## src/rtl/instruction_fetch_unit_if.sv

```systemverilog
// Fetch-unit bus bundle: instruction-memory request/response plus the decode handshake.
// master = fetch unit, slave = memory/decode environment.
interface instruction_fetch_unit_if #(
  parameter int ADDR_WIDTH = 32,
  parameter int DATA_WIDTH = 32
);
  logic                  fetchEnable;
  logic                  redirectValid;
  logic [ADDR_WIDTH-1:0] redirectTarget;
  logic                  imemReadEnable;
  logic [ADDR_WIDTH-1:0] imemAddress;
  logic [DATA_WIDTH-1:0] imemReadData;
  logic                  instrValid;
  logic                  instrReady;
  logic [DATA_WIDTH-1:0] instruction;
  logic [ADDR_WIDTH-1:0] instrPC;
  logic                  misalignError;

  modport master (
    input  fetchEnable, redirectValid, redirectTarget, imemReadData, instrReady,
    output imemReadEnable, imemAddress, instrValid, instruction, instrPC, misalignError
  );

  modport slave (
    output fetchEnable, redirectValid, redirectTarget, imemReadData, instrReady,
    input  imemReadEnable, imemAddress, instrValid, instruction, instrPC, misalignError
  );
endinterface

```

## src/rtl/instruction_fetch_unit.sv

```systemverilog
// Fetch stage: owns the PC, issues one-cycle-latency word reads, queues (pc, instr) for decode.
// Optional macro FETCH_ALIGN_CHECK_EN: misaligned redirects are ignored and flag misalignError.
module instruction_fetch_unit #(
  parameter int                    ADDR_WIDTH  = 32,
  parameter int                    DATA_WIDTH  = 32,
  parameter int                    QUEUE_DEPTH = 2,
  parameter logic [ADDR_WIDTH-1:0] RESET_PC    = '0
) (
  input logic                  clock,
  input logic                  reset,
  instruction_fetch_unit_if.master bus
);
  localparam int PTR_W = $clog2(QUEUE_DEPTH);
  localparam int CNT_W = PTR_W + 1;
  localparam int SUM_W = CNT_W + 1;

  typedef enum logic [1:0] {IDLE, RUN, STALL} fetchStateT;

  fetchStateT            state, lastState;
  logic [ADDR_WIDTH-1:0] pc, reqPC, redirectPC;
  logic [PTR_W-1:0]      rdPtr, wrPtr;
  logic [CNT_W-1:0]      count;
  logic [SUM_W-1:0]      used, limit;
  logic                  inflight, pop, push, credit, redirectTaken;

  logic [DATA_WIDTH-1:0] dataMem [QUEUE_DEPTH];
  logic [ADDR_WIDTH-1:0] pcMem   [QUEUE_DEPTH];

`ifdef FETCH_ALIGN_CHECK_EN
  logic misalignFlag;
  assign redirectTaken = bus.redirectValid && (bus.redirectTarget[1:0] == 2'b00);
  assign redirectPC    = bus.redirectTarget;

  always_ff @(posedge clock or posedge reset) begin
    if (reset)                                          misalignFlag <= 1'b0;
    else if (bus.redirectValid && !redirectTaken)       misalignFlag <= 1'b1;
  end
  assign bus.misalignError = misalignFlag;
`else
  assign redirectTaken     = bus.redirectValid;
  assign redirectPC        = bus.redirectTarget & ~ADDR_WIDTH'(3);
  assign bus.misalignError = 1'b0;
`endif

  // A RUN cycle always leaves exactly one response arriving next cycle.
  assign inflight = (lastState == RUN);

  assign bus.instrValid  = (count != '0);
  assign bus.instruction = bus.instrValid ? dataMem[rdPtr] : '0;
  assign bus.instrPC     = bus.instrValid ? pcMem[rdPtr]   : '0;

  assign pop  = bus.instrValid && bus.instrReady;
  assign push = inflight && !redirectTaken;

  // A pop frees its slot in the same cycle, so it raises the limit rather than lowering usage.
  assign used   = SUM_W'(count) + SUM_W'(inflight);
  assign limit  = SUM_W'(QUEUE_DEPTH) + SUM_W'(pop);
  assign credit = used < limit;

  // NOTE: every always_comb output gets a default first so no path leaves it unassigned (no latch).
  always_comb begin
    state           = IDLE;
    bus.imemAddress = pc;
    if (reset) begin
      state = IDLE;
    end else if (bus.fetchEnable) begin
      if (redirectTaken) begin
        // The queue is being flushed, so the target fetch needs no credit.
        state           = RUN;
        bus.imemAddress = redirectPC;
      end else if (credit) begin
        state = RUN;
      end else begin
        state = STALL;
      end
    end
  end

  assign bus.imemReadEnable = (state == RUN);

  // NOTE: sequential state uses non-blocking assignments so all registers update from pre-edge values.
  always_ff @(posedge clock or posedge reset) begin
    if (reset) begin
      lastState <= IDLE;
      pc        <= RESET_PC;
      reqPC     <= '0;
      rdPtr     <= '0;
      wrPtr     <= '0;
      count     <= '0;
    end else begin
      lastState <= state;
      if (state == RUN) begin
        pc    <= bus.imemAddress + ADDR_WIDTH'(4);
        reqPC <= bus.imemAddress;
      end else if (redirectTaken) begin
        pc <= redirectPC;
      end

      if (redirectTaken) begin
        rdPtr <= '0;
        wrPtr <= '0;
        count <= '0;
      end else begin
        if (push) wrPtr <= wrPtr + PTR_W'(1);
        if (pop)  rdPtr <= rdPtr + PTR_W'(1);
        count <= count + CNT_W'(push) - CNT_W'(pop);
      end
    end
  end

  // NOTE: queue storage is not reset; count gates every read, so stale contents are never visible.
  always_ff @(posedge clock) begin
    if (push) begin
      dataMem[wrPtr] <= bus.imemReadData;
      pcMem[wrPtr]   <= reqPC;
    end
  end
endmodule
```

## src/flat_wrapper.sv

```systemverilog
// flat-port wrapper written by rule: the top's interface ports become plain ports
module instruction_fetch_unit_flat 
#(
  parameter int                    ADDR_WIDTH  = 32,
  parameter int                    DATA_WIDTH  = 32,
  parameter int                    QUEUE_DEPTH = 2,
  parameter logic [ADDR_WIDTH-1:0] RESET_PC    = '0
)
  (clock, reset, bus_fetchEnable, bus_redirectValid, bus_redirectTarget, bus_imemReadData, bus_instrReady, bus_imemReadEnable, bus_imemAddress, bus_instrValid, bus_instruction, bus_instrPC, bus_misalignError);
  instruction_fetch_unit_if #(.ADDR_WIDTH(ADDR_WIDTH), .DATA_WIDTH(DATA_WIDTH)) bus_i ();
  input logic clock;
  input logic reset;
  input wire logic [$bits(bus_i.fetchEnable)-1:0] bus_fetchEnable;
  input wire logic [$bits(bus_i.redirectValid)-1:0] bus_redirectValid;
  input wire logic [$bits(bus_i.redirectTarget)-1:0] bus_redirectTarget;
  input wire logic [$bits(bus_i.imemReadData)-1:0] bus_imemReadData;
  input wire logic [$bits(bus_i.instrReady)-1:0] bus_instrReady;
  output wire logic [$bits(bus_i.imemReadEnable)-1:0] bus_imemReadEnable;
  output wire logic [$bits(bus_i.imemAddress)-1:0] bus_imemAddress;
  output wire logic [$bits(bus_i.instrValid)-1:0] bus_instrValid;
  output wire logic [$bits(bus_i.instruction)-1:0] bus_instruction;
  output wire logic [$bits(bus_i.instrPC)-1:0] bus_instrPC;
  output wire logic [$bits(bus_i.misalignError)-1:0] bus_misalignError;
  assign bus_i.fetchEnable = bus_fetchEnable;
  assign bus_i.redirectValid = bus_redirectValid;
  assign bus_i.redirectTarget = bus_redirectTarget;
  assign bus_i.imemReadData = bus_imemReadData;
  assign bus_i.instrReady = bus_instrReady;
  assign bus_imemReadEnable = bus_i.imemReadEnable;
  assign bus_imemAddress = bus_i.imemAddress;
  assign bus_instrValid = bus_i.instrValid;
  assign bus_instruction = bus_i.instruction;
  assign bus_instrPC = bus_i.instrPC;
  assign bus_misalignError = bus_i.misalignError;
  instruction_fetch_unit #(.ADDR_WIDTH(ADDR_WIDTH), .DATA_WIDTH(DATA_WIDTH), .QUEUE_DEPTH(QUEUE_DEPTH), .RESET_PC(RESET_PC)) u_core (.clock(clock), .reset(reset), .bus(bus_i));
endmodule
```

## config.mk

```make
export PLATFORM = ihp-sg13g2
export DESIGN_NAME = instruction_fetch_unit_flat
export DESIGN_NICKNAME = d
export VERILOG_FILES = /design/src/rtl/instruction_fetch_unit_if.sv /design/src/rtl/instruction_fetch_unit.sv /design/src/flat_wrapper.sv
export SDC_FILE = /design/constraint.sdc
export NUM_CORES = 1
export LEC_CHECK = 0
export ABC_AREA = 1
export BUFFER_PORTS_ARGS = -buffer_cell sg13g2_buf_1
export CAP_MARGIN = 30
export CORE_MARGIN = 24
export CORE_UTILIZATION = 50
export CTS_CLUSTER_DIAMETER = 150
export DETAILED_ROUTE_END_ITERATION = 10
export PLACE_DENSITY = 0.84
export SETUP_SLACK_MARGIN = 0.3
export SKIP_CTS_REPAIR_TIMING = 1
export SLEW_MARGIN = 20
export SYNTH_ARGS = -nofsm -noshare
export SYNTH_HDL_FRONTEND = slang
export SYNTH_SLANG_ARGS = --single-unit
```

## constraint.sdc

```tcl
create_clock -name clock -period 3.6 [get_ports clock]
set_input_delay 0.9 -clock clock [delete_from_list [all_inputs] [get_ports clock]]
set_output_delay 0.9 -clock clock [all_outputs]
set_load 0.02 [all_outputs]
```

## ihp-sg13g2_excerpts/config.mk

```make
# Excerpt of ihp-sg13g2/config.mk
# The design's config.mk overrides what is set with ?=.
export DONT_USE_CELLS += \
sg13g2_lgcp_1 \
sg13g2_sighold \
sg13g2_slgcp_1 \
sg13g2_dfrbp_2
export IO_PLACER_V ?= Metal2
export IO_PLACER_H ?= Metal3
export MIN_ROUTING_LAYER    ?= Metal2
export MAX_ROUTING_LAYER    ?= Metal5
```

## ihp-sg13g2_excerpts/tech.lef

```lef
# Excerpt of ihp-sg13g2/lef/sg13g2_tech.lef
LAYER Metal2
  TYPE ROUTING ;
  DIRECTION VERTICAL ;
  PITCH 0.48 ;
  WIDTH 0.20 ;
END Metal2
LAYER Metal3
  TYPE ROUTING ;
  DIRECTION HORIZONTAL ;
  PITCH 0.42 ;
  WIDTH 0.20 ;
END Metal3
LAYER Metal4
  TYPE ROUTING ;
  DIRECTION VERTICAL ;
  PITCH 0.48 ;
  WIDTH 0.20 ;
END Metal4
LAYER Metal5
  TYPE ROUTING ;
  DIRECTION HORIZONTAL ;
  PITCH 0.42 ;
  WIDTH 0.20 ;
END Metal5
# Excerpt of ihp-sg13g2/lef/sg13g2_stdcell.lef
SITE CoreSite
  CLASS CORE ;
  SIZE 0.48 BY 3.78 ;
END CoreSite
```

## ihp-sg13g2_excerpts/setRC.tcl

```tcl
# Excerpt of ihp-sg13g2/setRC.tcl
# kohm/um and pF/um, for estimates until the routed wires are extracted.
set_layer_rc -layer Metal2 -resistance 2.53519E-03 -capacitance 1.69121E-04
set_layer_rc -layer Metal3 -resistance 1.54329E-03 -capacitance 1.82832E-04
set_layer_rc -layer Metal4 -resistance 6.31424E-04 -capacitance 1.66454E-04
set_layer_rc -layer Metal5 -resistance 6.84051E-04 -capacitance 8.57431E-05
set_wire_rc -signal -resistance 2.07259E-03 -capacitance 1.73072E-04
set_wire_rc -clock -resistance 2.48603E-03 -capacitance 1.44812E-04
```

## ihp-sg13g2_excerpts/cells.lib

```liberty
/* Excerpt of the cell library that the flow read, with its values unchanged. Cells: for some kinds
   of gate, the type with the most instances after synthesis (run 1). It also covers part of the
   worst setup path after synthesis (run 1). Some of that path's arcs have their delay table, in
   full. The other tables are samples, cut to their first index points. Other cells, attributes and
   tables are omitted. */
/* ihp-sg13g2/lib/sg13g2_stdcell_typ_1p20V_25C.lib */
library (sg13g2_stdcell_typ_1p20V_25C) {
  delay_model : table_lookup;
  capacitive_load_unit (1,pf);
  leakage_power_unit : "1pW";
  time_unit : "1ns";
  voltage_unit : "1V";
  nom_temperature : 25;
  nom_voltage : 1.2;
  operating_conditions (sg13g2_stdcell_typ_1p20V_25C) {
    process : 1;
    temperature : 25;
    voltage : 1.2;
  }
  lu_table_template (TIMING_DELAY_7x7ds1) {
    variable_1 : input_net_transition;
    variable_2 : total_output_net_capacitance;
  }
  power_lut_template (passive_POWER_7x1ds1) {
    variable_1 : input_transition_time;
  }
  cell (sg13g2_dfrbpq_1) {
    area : 48.9888;
    cell_leakage_power : 510.516;
    pin (Q) {
      direction : "output";
      function : "IQ";
    }
    pin (CLK) {
      direction : "input";
      capacitance : 0.00276968;
      internal_power () {
        rise_power (passive_POWER_7x1ds1) {
          index_1 ("0.0186, 0.0966");
          values ( \
            "0.0110468, 0.0106605" \
          );
        }
      }
    }
    pin (D) {
      direction : "input";
      capacitance : 0.00141962;
    }
    pin (RESET_B) {
      direction : "input";
      capacitance : 0.00508666;
    }
    ff (IQ,IQN) {
      clear : "RESET_B'";
      clocked_on : "CLK";
      next_state : "D";
    }
  }
  cell (sg13g2_inv_1) {
    area : 5.4432;
    pin (Y) {
      direction : "output";
      function : "!(A)";
      timing () {
        related_pin : "A";
        timing_sense : negative_unate;
        timing_type : combinational;
        cell_fall (TIMING_DELAY_7x7ds1) {
          index_1 ("0.0186, 0.0966, 0.174, 0.3294, 0.6408, 1.263, 2.5074");
          index_2 ("0.001, 0.0234, 0.039, 0.0648, 0.108, 0.18, 0.3");
          values ( \
            "0.0198838, 0.0721482, 0.106608, 0.163526, 0.258838, 0.417664, 0.68239", \
            "0.0396842, 0.11785, 0.155482, 0.21366, 0.309006, 0.467732, 0.732414", \
            "0.0504068, 0.151895, 0.196172, 0.259858, 0.357974, 0.517016, 0.781368", \
            "0.0639681, 0.20284, 0.259958, 0.33725, 0.447722, 0.613551, 0.87889", \
            "0.0825663, 0.278092, 0.355484, 0.457674, 0.59548, 0.788178, 1.07181", \
            "0.10692, 0.382434, 0.493138, 0.633677, 0.820791, 1.06594, 1.40599", \
            "0.138582, 0.518518, 0.678865, 0.883179, 1.1421, 1.4823, 1.92415" \
          );
        }
      }
    }
    pin (A) {
      direction : "input";
      capacitance : 0.00286745;
    }
  }
  cell (sg13g2_nand2_1) {
    area : 7.2576;
    cell_leakage_power : 81.2456;
    pin (Y) {
      direction : "output";
      function : "!(A*B)";
    }
    pin (A) {
      direction : "input";
      capacitance : 0.00288593;
    }
    pin (B) {
      direction : "input";
      capacitance : 0.00297812;
    }
  }
  cell (sg13g2_o21ai_1) {
    area : 9.072;
    cell_leakage_power : 126.64;
    pin (Y) {
      direction : "output";
      function : "!((A1+A2)*B1)";
      timing () {
        related_pin : "A2";
        timing_sense : negative_unate;
        timing_type : combinational;
        cell_rise (TIMING_DELAY_7x7ds1) {
          index_1 ("0.0186, 0.0966, 0.174, 0.3294, 0.6408, 1.263, 2.5074");
          index_2 ("0.001, 0.0234, 0.039, 0.0648, 0.108, 0.18, 0.3");
          values ( \
            "0.0584838, 0.216364, 0.323736, 0.501108, 0.797254, 1.29094, 2.11355", \
            "0.0878974, 0.251992, 0.359716, 0.537206, 0.834034, 1.32767, 2.1505", \
            "0.108542, 0.286795, 0.394957, 0.572486, 0.869307, 1.3633, 2.186", \
            "0.138326, 0.351492, 0.466028, 0.646014, 0.942668, 1.43697, 2.25916", \
            "0.182284, 0.454787, 0.590403, 0.787454, 1.09313, 1.58775, 2.4096", \
            "0.246029, 0.602823, 0.773941, 1.01491, 1.36082, 1.8818, 2.7062", \
            "0.341258, 0.812032, 1.03885, 1.34698, 1.78162, 2.39048, 3.28783" \
          );
        }
      }
    }
    pin (A1) {
      direction : "input";
      capacitance : 0.00337155;
    }
    pin (A2) {
      direction : "input";
      capacitance : 0.0033406;
    }
    pin (B1) {
      direction : "input";
      capacitance : 0.00320963;
    }
  }
}
```

== Cells and area after synthesis (run 1), for the excerpt's cell types ==
Instances and area
  o21ai_1: count 255, total area 2313.4 um2
  nand2_1: count 224, total area 1625.7 um2
  dfrbpq_1: count 198, total area 9699.8 um2
  inv_1: count 186, total area 1012.4 um2
  other types (24): count 324, total area 2872.1 um2
  all cells: count 1187, total area 17523.4 um2

== Worst setup path after synthesis (run 1), arc by arc ==
Ideal clock, no wire load.
Launch
  path type: input to output
  input arrival: 0.9000 ns
Arc by arc
  inv_2: timing arc A -> Y, edge in and out fall -> rise, slew at the input 0.0000 ns, load capacitance 0.3626 pF, arc delay 0.5108 ns, arrival at the output 1.4108 ns
  nand3_1: timing arc A -> Y, edge in and out rise -> fall, slew at the input 0.7346 ns, load capacitance 0.0036 pF, arc delay 0.1790 ns, arrival at the output 1.5898 ns
  buf_4: timing arc A -> X, edge in and out fall -> fall, slew at the input 0.1511 ns, load capacitance 0.0352 pF, arc delay 0.1418 ns, arrival at the output 1.7316 ns
  buf_8: timing arc A -> X, edge in and out fall -> fall, slew at the input 0.0455 ns, load capacitance 0.0312 pF, arc delay 0.0866 ns, arrival at the output 1.8182 ns
  buf_1: timing arc A -> X, edge in and out fall -> fall, slew at the input 0.0281 ns, load capacitance 0.0320 pF, arc delay 0.1313 ns, arrival at the output 1.9495 ns
  buf_2: timing arc A -> X, edge in and out fall -> fall, slew at the input 0.1055 ns, load capacitance 0.0294 pF, arc delay 0.1392 ns, arrival at the output 2.0887 ns
  buf_1: timing arc A -> X, edge in and out fall -> fall, slew at the input 0.0586 ns, load capacitance 0.0291 pF, arc delay 0.1382 ns, arrival at the output 2.2269 ns
  buf_1: timing arc A -> X, edge in and out fall -> fall, slew at the input 0.0971 ns, load capacitance 0.0297 pF, arc delay 0.1564 ns, arrival at the output 2.3833 ns
  o21ai_1: timing arc A2 -> Y, edge in and out fall -> rise, slew at the input 0.0991 ns, load capacitance 0.0210 pF, arc delay 0.2354 ns, arrival at the output 2.6188 ns
  inv_1: timing arc A -> Y, edge in and out rise -> fall, slew at the input 0.2409 ns, load capacitance 0.0200 pF, arc delay 0.1560 ns, arrival at the output 2.7747 ns
At the end point
  arrival: 2.7747 ns
  data required time: 2.7000 ns
  setup slack: -0.0747 ns

==> results of run 1 <==
## synthesized netlist by cell type, drive strengths merged
library cell	number	area, sq um
tielo	1	7.258
nor2	34	254.0
a21oi	81	734.8
tiehi	1	7.258
nand2b	22	199.6
nand3	73	662.3
buf	80	629.6
or2	1	9.072
nand3b	3	38.10
dfrbpq	198	9700
inv	188	1027
mux2	2	36.29
nand2	229	1680
and2	1	9.072
xnor2	1	14.52
nand4	2	21.77
and3	1	12.70
a22oi	2	21.70
o21ai	255	2313
nor2b	4	36.29
nor3	8	108.9
## sequential cells by signal, indices dropped and copies added (netlist names)
name	count
u_core.count	2
u_core.rdPtr	1
u_core.reqPC	32
u_core.wrPtr	1
u_core.pcMem	64
u_core.lastState	2
u_core.dataMem	64
u_core.pc	32
## layer usage
layer,track usage (%),part of all wire (%),vias up
Metal3,13.59,44,227
Metal1,-,-,4641
Metal2,21.09,53,3749
Metal5,0,0,-
Metal4,0.02378,3.1,0
## through the flow
stage,setup slack [ps],instances,utilization [%],total power [uW]
5_1_grt,300.1,1587,63.48,6778
3_5_place_dp,48.58,1523,58.70,4558
3_3_place_gp,176.8,1523,58.70,4507
4_1_cts,296.1,1578,63.22,6550
6_report,430.9,1587,63.48,6525
2_1_floorplan,399.0,1314,-,4273
## cell type report
| class | instances | share of cell area, % |
|---|---|---|
| flip-flops and latches | 198 | 44.99 |
| multi-input cells | 719 | 28.56 |
| repair buffers | 298 | 10.17 |
| clock buffers | 49 | 6.976 |
| inverters | 188 | 4.814 |
| tie cells | 129 | 4.342 |
| clock inverters | 6 | 0.1515 |
## placed cells by master (no fill, tap or decap)
master	instances
tielo	1
nor2_2	2
nand2_2	5
buf_8	33
or2_1	1
nor2_1	32
inv_1	192
nand2b_1	22
nor3_2	5
and3_1	1
buf_4	2
buf_1	288
inv_2	1
mux2_1	2
nor2b_1	4
tiehi	128
a21oi_1	80
dfrbpq_1	198
nand2_1	224
nand4_1	2
buf_16	16
nor3_1	3
xnor2_1	1
and2_1	1
nand3_1	73
o21ai_1	255
a22oi_1	2
inv_8	1
buf_2	8
nand3b_1	3
a21oi_2	1
## cells by family (layout without fill, tap and decap cells)
family | Yosys count | count (layout) | synth area share, %
buffers and inverters | 268 | 541 | 9.453
multiplexers | 2 | 2 | 0.2071
XOR/XNOR | 1 | 1 | 0.08283
AO/OA/AOI/OAI | 338 | 338 | 17.52
other | 2 | 129 | 0.08283
flip-flops | 198 | 198 | 55.35
AND/OR/NAND/NOR | 378 | 378 | 17.30
## power by group through the flow
stage	Combinational (uW)	Sequential [uW]	Clock, uW
2_1_floorplan	542	3730	0
3_3_place_gp	740	3770	0
3_5_place_dp	773	3780	0
4_1_cts	782	3760	2000
5_1_grt	890	3800	2090
6_report	783	3760	1980
## final timing paths
kind	startpoint	end	slack, ps	cells past startpoint
worst max-delay path	reset	bus_imemAddress[24]	430	10
worst min-delay path	u_core.pcMem[1][19]	u_core.pcMem[1][19]	290	2
worst max register to register	u_core.pc[5]	u_core.pc[28]	1350	16
worst min register to register	u_core.pcMem[1][19]	u_core.pcMem[1][19]	290	2
max in group asynchronous	reset	u_core.reqPC[23]	1410	8
min in group asynchronous	reset	u_core.pc[0]	1010	3
## critical path: stages
cell and delay (ps):
buf_1 110, inv_8 30, nand3_1 140, buf_4 140, buf_2 120, buf_2 130, buf_1 160, o21ai_1 280
inv_1 100, buf_1 150
==> metrics, run 1 <==
outcome finished with violations; failing checks fanout limit; clock latency on the worst-skew pair 370 ps; Root Driver buf_8; vias in the first global route 8,616; Final GP Congestion roughly 0.55; Port Buf Inserts 164; P_sw 1330 uW; Req. time, crit path 2700 ps; WL Metal2 18,880 um; post-DR wirelength/cell approximately 23 um; Comb power frac 12.0%; Longest Clk Path Bufs 3; internal cell power 5194 uW; Slew Limit Fails 0; DRC 0; Initial Util 51.59%; Ant. Diodes 0; die width 235.2 um; flops & latches, synth 198; Seq pwr share approximately 58%; Clk pwr share 30.3%; antenna viol nets, final 0; fillcell total 1,747; Mean Syn Cell Area 14.76 sq um; Metal3 wire length 15,800 um; Max Cap Viol 0; Die Y 235.2 um; Worst Hold Class reg -> reg; CTS Sinks 198; post-synth cell types 28; Max Freq approximately 320 MHz; Top Ports around 170; area grow syn2layout 23.04%; via count ~8,600; worst-margin pin slew roughly 370 ps; RSZ-0062 raised after global routing false; CTS clk-pin slew, worst paths around 30 ps; GRT Resource Usage Total 8.486%; placed instance area 19,940 sq um; Max IR drop VDD 6.948 mV; drt first-iter violations 512; nets 1,652; Switching Fraction roughly 20%; antenna violations before repair 0; Max FO, Critical Path 8; max-fanout violation count 1; CTS H-Tree Depth 5; core area 33,970 sq um; Tmin final 3169 ps; first-pass GRT wire length 55,060 um; gr ovfl total 0; Synth Cell Area between 15,000 and 20,000 sq um; Die Footprint ~55,000 sq um; CP Class in -> out; final hold violation count 0; synth warn 1; final instance area roughly 22,000 sq um; FF/Latch Area 9700 sq um; number of tapcells 0; CP startpoint kind input pin; leakage power 0.8943 uW; dpl hpwl 28,430 um; Min Hold Slack 287.0 ps; largest net degree at the start of global routing 17; register area share after synthesis 55.35%; TritonCTS clock tree done; Num CTS Buffers just under 50; Critical Path AT 2270 ps; Worst Skew approximately 6.5 ps; Via density ~5.4; share of cells above drive strength 1 between 4 and 5%; Post-Route Setup TNS 0 ps; area of the multi-input gates 6158 sq um; Site Rows 48; post-synthesis cell count 1,187; fin crit share 88.03%; drt first pass iters 4; Metal4 routed wirelength approximately 1100 um; Crit. End Element output port; PD cells a little over 300 nW/um^2; final setup fails 0; Max-slew headroom 85.35%; drt total wl 35,770 um
No activity file was read; power rests on OpenSTA's default activity.
==> run 2, diff against run 1 <==
--- a/config.mk
+++ b/config.mk
@@ -8,12 +8,13 @@
 export ABC_AREA = 1
 export BUFFER_PORTS_ARGS = -buffer_cell sg13g2_buf_1
 export CAP_MARGIN = 30
+export CORE_ASPECT_RATIO = 1.25
 export CORE_MARGIN = 24
 export CORE_UTILIZATION = 50
 export CTS_CLUSTER_DIAMETER = 150
 export DETAILED_ROUTE_END_ITERATION = 10
 export PLACE_DENSITY = 0.84
-export SETUP_SLACK_MARGIN = 0.3
+export SETUP_SLACK_MARGIN = 0.1
 export SKIP_CTS_REPAIR_TIMING = 1
 export SLEW_MARGIN = 20
 export SYNTH_ARGS = -nofsm -noshare
==> constraint.sdc (replaced) <==
create_clock -name clock -period 2.61 [get_ports clock]
set_input_delay 0.6525 -clock clock [delete_from_list [all_inputs] [get_ports clock]]
set_output_delay 0.6525 -clock clock [all_outputs]
set_load 0.02 [all_outputs]
==> metrics, run 2 (synthesis gave the netlist of run 1 again) <==
outcome finished with violations (unchanged); failing checks fanout limit, setup timing (was fanout limit); Tmin final 2680 ps; Max FO, Critical Path 7 (was 8); final setup fails 6 (was 0); via count 9,054 (was 8,617); Longest Clk Path Bufs 3 (unchanged); dpl hpwl 28,670 um (was 28,430 um); leakage power 0.8742 uW (was 0.8943 uW); internal cell power 7234 uW (was 5194 uW); Initial Util 51.39% (was 51.59%); CP Class in -> reg (was in -> out); most common cell after layout, fill and taps aside buf_1 (unchanged); antenna viol nets, final 0 (unchanged); Setup WS pre-CTS -249.8 ps (was 48.58 ps); worst setup margin -70.20 ps (was 430.9 ps); RSZ-0062 raised after global routing true (was false); CTS H-Tree Depth 5 (unchanged); vias in the first global route 8,924 (was 8,616); Clk pwr share 30.1% (was 30.3%); Comb power frac 12.9% (was 12.0%); Worst Hold Class reg -> reg (unchanged); CTS Sinks 198 (unchanged); worst-margin pin slew 291.5 ps (was 367.4 ps); Final GP Congestion 0.5332 (was 0.5536); Finished Layout Cells 1,667 (was 1,587); Max-slew headroom 88.37% (was 85.35%); reg2reg setup slack 440 ps (was 1350 ps); GRT Resource Usage Total 8.718% (was 8.486%); nets 1,732 (was 1,652); largest net degree at the start of global routing 17 (unchanged); CP startpoint kind input pin (unchanged); Root Driver buf_8 (unchanged); DRC 0 (unchanged); P_sw 1866 uW (was 1330 uW); highest-count cells in the layout ignoring fill and taps buf_1, o21ai_1, nand2_1, dfrbpq_1, inv_1 (unchanged); placed insts 1,595 (was 1,523); drt first-iter violations 514 (was 512); Post-Route Setup TNS -159.9 ps (was 0 ps); core area 34,100 sq um (was 33,970 sq um); drt total wl 36,840 um (was 35,770 um); Port Buf Inserts 164 (unchanged); placed instance area 20,580 sq um (was 19,940 sq um); fillcell total 1,642 (was 1,747); FF/Latch Area 9700 sq um (unchanged); CTS clk-pin slew, worst paths 30 ps (about the same); post-DR wirelength/cell 22.10 um (was 22.54 um); die width 215.4 um (was 235.2 um); Ant. Diodes 0 (unchanged); share of cells above drive strength 1 7.019% (was 4.663%); final hold violation count 0 (unchanged); first-pass GRT wire length 56,510 um (was 55,060 um); Max IR drop VDD 11.29 mV (was 6.948 mV); Req. time, crit path 2850 ps (was 2700 ps); area of the multi-input gates 6183 sq um (was 6158 sq um); Switching Fraction 20.50% (was 20.39%); drt first pass iters 5 (was 4); Critical Path AT 2920 ps (was 2270 ps); antenna violations before repair 0 (unchanged); fin crit share 102.7%; Site Rows 54 (was 48); max-fanout violation count 1 (unchanged); Max Cap Viol 0 (unchanged); gr ovfl total 0 (unchanged); Via density 5.431 (was 5.430); Top Ports 168 (unchanged); Num CTS Buffers 49 (unchanged); area grow syn2layout 28.38% (was 23.04%); Worst Skew 7.964 ps (was 6.531 ps); Max Freq ~370 MHz; Regs by FF count u_core.dataMem x64, u_core.pcMem x64 (unchanged); number of tapcells 0 (unchanged); final instance area 22,500 sq um (was 21,560 sq um); clock latency on the worst-skew pair 370 ps (about the same); PD cells 404.5 nW/um^2 (was 302.6 nW/um^2); Die Y 257.3 um (was 235.2 um); Die Footprint 55,440 sq um (was 55,320 sq um); Crit. End Element register (was output port); TritonCTS clock tree done (unchanged); Seq pwr share 57.0% (was 57.7%); Slew Limit Fails 0 (unchanged)
-- run 2: cell count changes in the layout (fill, tap and decap cells not counted), sizes merged --
cell / before / now
buf: 347 / 427
-- run 2: worst paths after layout --
| check | from | to | depth (start not counted) |
|---|---|---|---|
| max | reset | u_core.pc[28] | 21 |
| min | u_core.pcMem[0][15] | u_core.pcMem[0][15] | 2 |
| max reg2reg | u_core.pc[4] | u_core.pc[28] | 17 |
| min reg2reg | u_core.pcMem[0][15] | u_core.pcMem[0][15] | 2 |
| max in group asynchronous | reset | u_core.pc[13] | 7 |
| min in group asynchronous | reset | u_core.pc[3] | 4 |
-- run 2: layout make-up --
cell class / instances / area share, %
clock inverters: 6 / 0.1452
repair buffers: 378 / 13.68
tie cells: 129 / 4.162
clock buffers: 49 / 6.686
inverters: 188 / 4.726
flip-flops and latches: 198 / 43.12
multi-input cells: 719 / 27.49
-- run 2: critical path: stages --
cell	delay, ps
buf_16	60
buf_16	70
inv_16	20
nand3_1	140
buf_2	150
buf_1	100
mux2_2	160
nand4_1	160
nor3_2	150
nand4_1	140
buf_4	110
nor3_2	110
nand3_1	130
nor3_2	120
nand3_1	110
buf_4	100
nor2_2	60
nand2_2	70
buf_1	80
xnor2_1	90
o21ai_1	90
-- run 2: layer usage --
metal	vias to the layer above	track usage, %	routed length (um)
Metal1	4796	-	-
Metal2	3981	22.56	19370
Metal5	-	0	32
Metal4	6	0.2229	1614
Metal3	271	13.09	15820
-- run 2: power by group through the flow --
stage / combinational, uW / sequential (uW) / clock (uW)
5_1_grt: 1330 / 5230 / 2900
3_5_place_dp: 1110 / 5210 / 0
2_1_floorplan: 750 / 5150 / 0
4_1_cts: 1130 / 5190 / 2770
6_report: 1170 / 5190 / 2740
3_3_place_gp: 1060 / 5190 / 0
-- run 2: metrics by stage --
stage	utilization, %	power [uW]	hold slack (ps)
global placement	60.36	6257	276.5
floorplan	-	5896	259.5
global route	65.98	9455	299.6
finish	65.98	9101	286.9
CTS	64.87	9084	289.2
detailed placement	60.36	6328	279.8
==> run 3, diff against run 2 <==
--- a/config.mk
+++ b/config.mk
@@ -8,7 +8,7 @@
 export ABC_AREA = 1
 export BUFFER_PORTS_ARGS = -buffer_cell sg13g2_buf_1
 export CAP_MARGIN = 30
-export CORE_ASPECT_RATIO = 1.25
+export CORE_ASPECT_RATIO = 0.6
 export CORE_MARGIN = 24
 export CORE_UTILIZATION = 50
 export CTS_CLUSTER_DIAMETER = 150
==> metrics, run 3 (synthesis gave the netlist of run 1 again) <==
final setup fails 0 (was 6); die width 289.7 um (was 215.4 um); number of tapcells 0 (unchanged); hold path depth 2 (unchanged); Crit. End Element register (unchanged); Most Crowded Layer GR Metal2 (unchanged); max-fanout violation count 1 (unchanged); Final Total Pwr 9125 uW (was 9101 uW); nets 1,739 (was 1,732); Req. time, crit path 2850 ps (about the same); CP Class in -> reg (unchanged); failing checks fanout limit (was fanout limit, setup timing); GRT Resource Usage Total 8.911% (was 8.718%); Site Rows 37 (was 54); Num CTS Buffers 49 (unchanged); clock latency on the worst-skew pair 380 ps (was 370 ps); delay-heaviest family, CP simple AND/OR/NAND/NOR gates (unchanged); placed instance area 20,610 sq um (was 20,580 sq um); worst r2r dst u_core.pc[28] (unchanged); Final Util 66.95% (was 65.98%); leakage power 0.8239 uW (was 0.8742 uW); reg2reg path depth 17 (unchanged); antenna violations before repair 0 (unchanged); Worst Hold Class reg -> reg (unchanged); DRC 0 (unchanged); internal cell power 7230 uW (was 7234 uW); Ant. Diodes 0 (unchanged); RSZ-0062 raised after global routing true (unchanged); highest-count cells in the layout ignoring fill and taps buf_1, o21ai_1, nand2_1, dfrbpq_1, inv_1 (unchanged); fin crit share 97.29% (was 102.7%); Max FO, Critical Path 7 (unchanged); placed insts 1,603 (was 1,595); reg2reg setup slack 490 ps (was 440 ps); vias in the first global route 9,006 (was 8,924); most common cell after layout, fill and taps aside buf_1 (unchanged); Finished Layout Cells 1,674 (was 1,667); CTS H-Tree Depth 5 (unchanged); Metal2 usage 22.36% (was 22.56%); Longest Clk Path Bufs 3 (unchanged); Buf/Inv on CP 7 (was 8); Die Y 193.0 um (was 257.3 um); area grow syn2layout 29.01% (was 28.38%); worst stage delay on the critical path 150 ps (was 160 ps); share of cells above drive strength 1 5.914% (was 7.019%); Clk pwr share 30.2% (was 30.1%); drt first pass iters 5 (unchanged); Port Buf Inserts 164 (unchanged); first-pass GRT wire length 59,130 um (was 56,510 um); TritonCTS clock tree done (unchanged); Switching Fraction 20.76% (was 20.50%); antenna viol nets, final 0 (unchanged); Metal4 Resource Use GR 0.06286% (was 0.2229%); r2r startpoint u_core.pc[5] (was u_core.pc[4]); PD cells 403.6 nW/um^2 (was 404.5 nW/um^2); Max-slew headroom 82.64% (was 88.37%); Hold Crit Start u_core.dataMem[1][14] (was u_core.pcMem[0][15]); drt first-iter violations 518 (was 514); worst-margin pin slew 435.2 ps (was 291.5 ps); Seq pwr share 56.9% (was 57.0%); CTS clk-pin slew, worst paths 30 ps (about the same); Critical Path AT 2780 ps (was 2920 ps); CP Cell Sequence buf_16 -> inv_16 -> nand3_1 -> buf_4 -> buf_1 -> mux2_2 -> nand4_1 -> buf_2 -> nor3_2 -> nand4_1 -> buf_2 -> nor3_2 -> nand3_1 -> nor3_2 -> nand3_1 -> buf_4 -> nor2_2 -> nand2_2 -> xnor2_1 -> o21ai_1 (was buf_16 -> buf_16 -> inv_16 -> nand3_1 -> buf_2 -> buf_1 -> mux2_2 -> nand4_1 -> nor3_2 -> nand4_1 -> buf_4 -> nor3_2 -> nand3_1 -> nor3_2 -> nand3_1 -> buf_4 -> nor2_2 -> nand2_2 -> buf_1 -> xnor2_1 -> o21ai_1); dpl hpwl 30,780 um (was 28,670 um); Hold Path Sink u_core.dataMem[1][14] (was u_core.pcMem[0][15]); outcome finished with violations (unchanged); Final GP Congestion 0.5275 (was 0.5332); CP startpoint kind input pin (unchanged); Top Ports 168 (unchanged); final instance area 22,610 sq um (was 22,500 sq um); Metal3 usage 14.19% (was 13.09%); Worst Skew 9.196 ps (was 7.964 ps); core area 33,770 sq um (was 34,100 sq um); Crit-path slowest cell nand3_1 (was mux2_2); Root Driver buf_8 (unchanged); Regs by FF count u_core.dataMem x64, u_core.pcMem x64 (unchanged); Slew Limit Fails 0 (unchanged); via count 8,992 (was 9,054); post-DR wirelength/cell 23.09 um (was 22.10 um); Max Cap Viol 0 (unchanged); Max Freq 393.8 MHz (was 373.1 MHz); Max IR drop VDD 9.546 mV (was 11.29 mV); Die Footprint 55,910 sq um (was 55,440 sq um); P_sw 1894 uW (was 1866 uW); Tmin final 2539 ps (was 2680 ps); Comb power frac 12.9% (about the same); gr ovfl total 0 (unchanged); Via density 5.372 (was 5.431); largest net degree at the start of global routing 17 (unchanged); CTS Sinks 198 (unchanged); drt total wl 38,650 um (was 36,840 um); Initial Util 51.89% (was 51.39%); final hold violation count 0 (unchanged)
-- run 3: changes by cell type in the layout (fill, tap and decap cells not counted), moves of 2 or more --
cell     before  now
buf_1       337  356
buf_8        44   41
inv_2         6    4
a21oi_1      79   81
buf_16       18   22
nor2_2        4    2
buf_2        23   10
a21oi_2       2    0
nor2_1       30   32
-- run 3: metrics by stage --
stage | worst slack [ps] | hold WS, ps | TNS [ps]
after floorplan | -41.47 | 259.5 | -84.53
after global placement | -326.9 | 270.4 | -3238
after detailed placement | -421.3 | 280.9 | -4699
after CTS | -344.6 | 289.6 | -1997
after global routing | -82.72 | 300.2 | -247.7
final | 70.76 | 285.4 | 0
-- run 3: worst register-to-register path, delay by kind of cell, from the launching register on --
kind | cells | stage delay (ps)
AND/OR/NAND/NOR | 11 | 1160
buffers and inverters | 3 | 360
flip-flops | 1 | 180
AO/OA/AOI/OAI | 2 | 180
XOR/XNOR | 1 | 110
-- run 3: area by class of cell --
class | instances | area [sq um]
clock buffer | 49 | 1504
clock inverter | 6 | 32.66
fill | 1730 | 11160
inverter | 188 | 1065
multi-input combinational | 719 | 6162
sequential | 198 | 9700
tie | 129 | 936.2
timing repair buffer | 385 | 3208
-- run 3: worst max path at each step --
stage / endpoint / depth (start not counted) / start
global route: u_core.pc[28] / 20 / reset
finish: u_core.pc[28] / 20 / reset
detailed placement: u_core.pc[28] / 21 / reset
CTS: bus_imemAddress[25] / 13 / reset
floorplan: u_core.pc[28] / 19 / reset
global placement: u_core.pc[31] / 22 / reset
-- run 3: metal layers --
layer,wire length [um],up-vias
Metal3,16670,186
Metal5,53,-
Metal4,777,4
Metal2,21150,3998
Metal1,-,4804
-- run 3: power by group through the flow --
stage / clock (uW) / combinational (uW) / sequential [uW]
2_1_floorplan: 0 / 750 / 5150
3_3_place_gp: 0 / 1070 / 5190
3_5_place_dp: 0 / 1130 / 5230
4_1_cts: 2780 / 1140 / 5200
5_1_grt: 2920 / 1330 / 5240
6_report: 2750 / 1180 / 5200
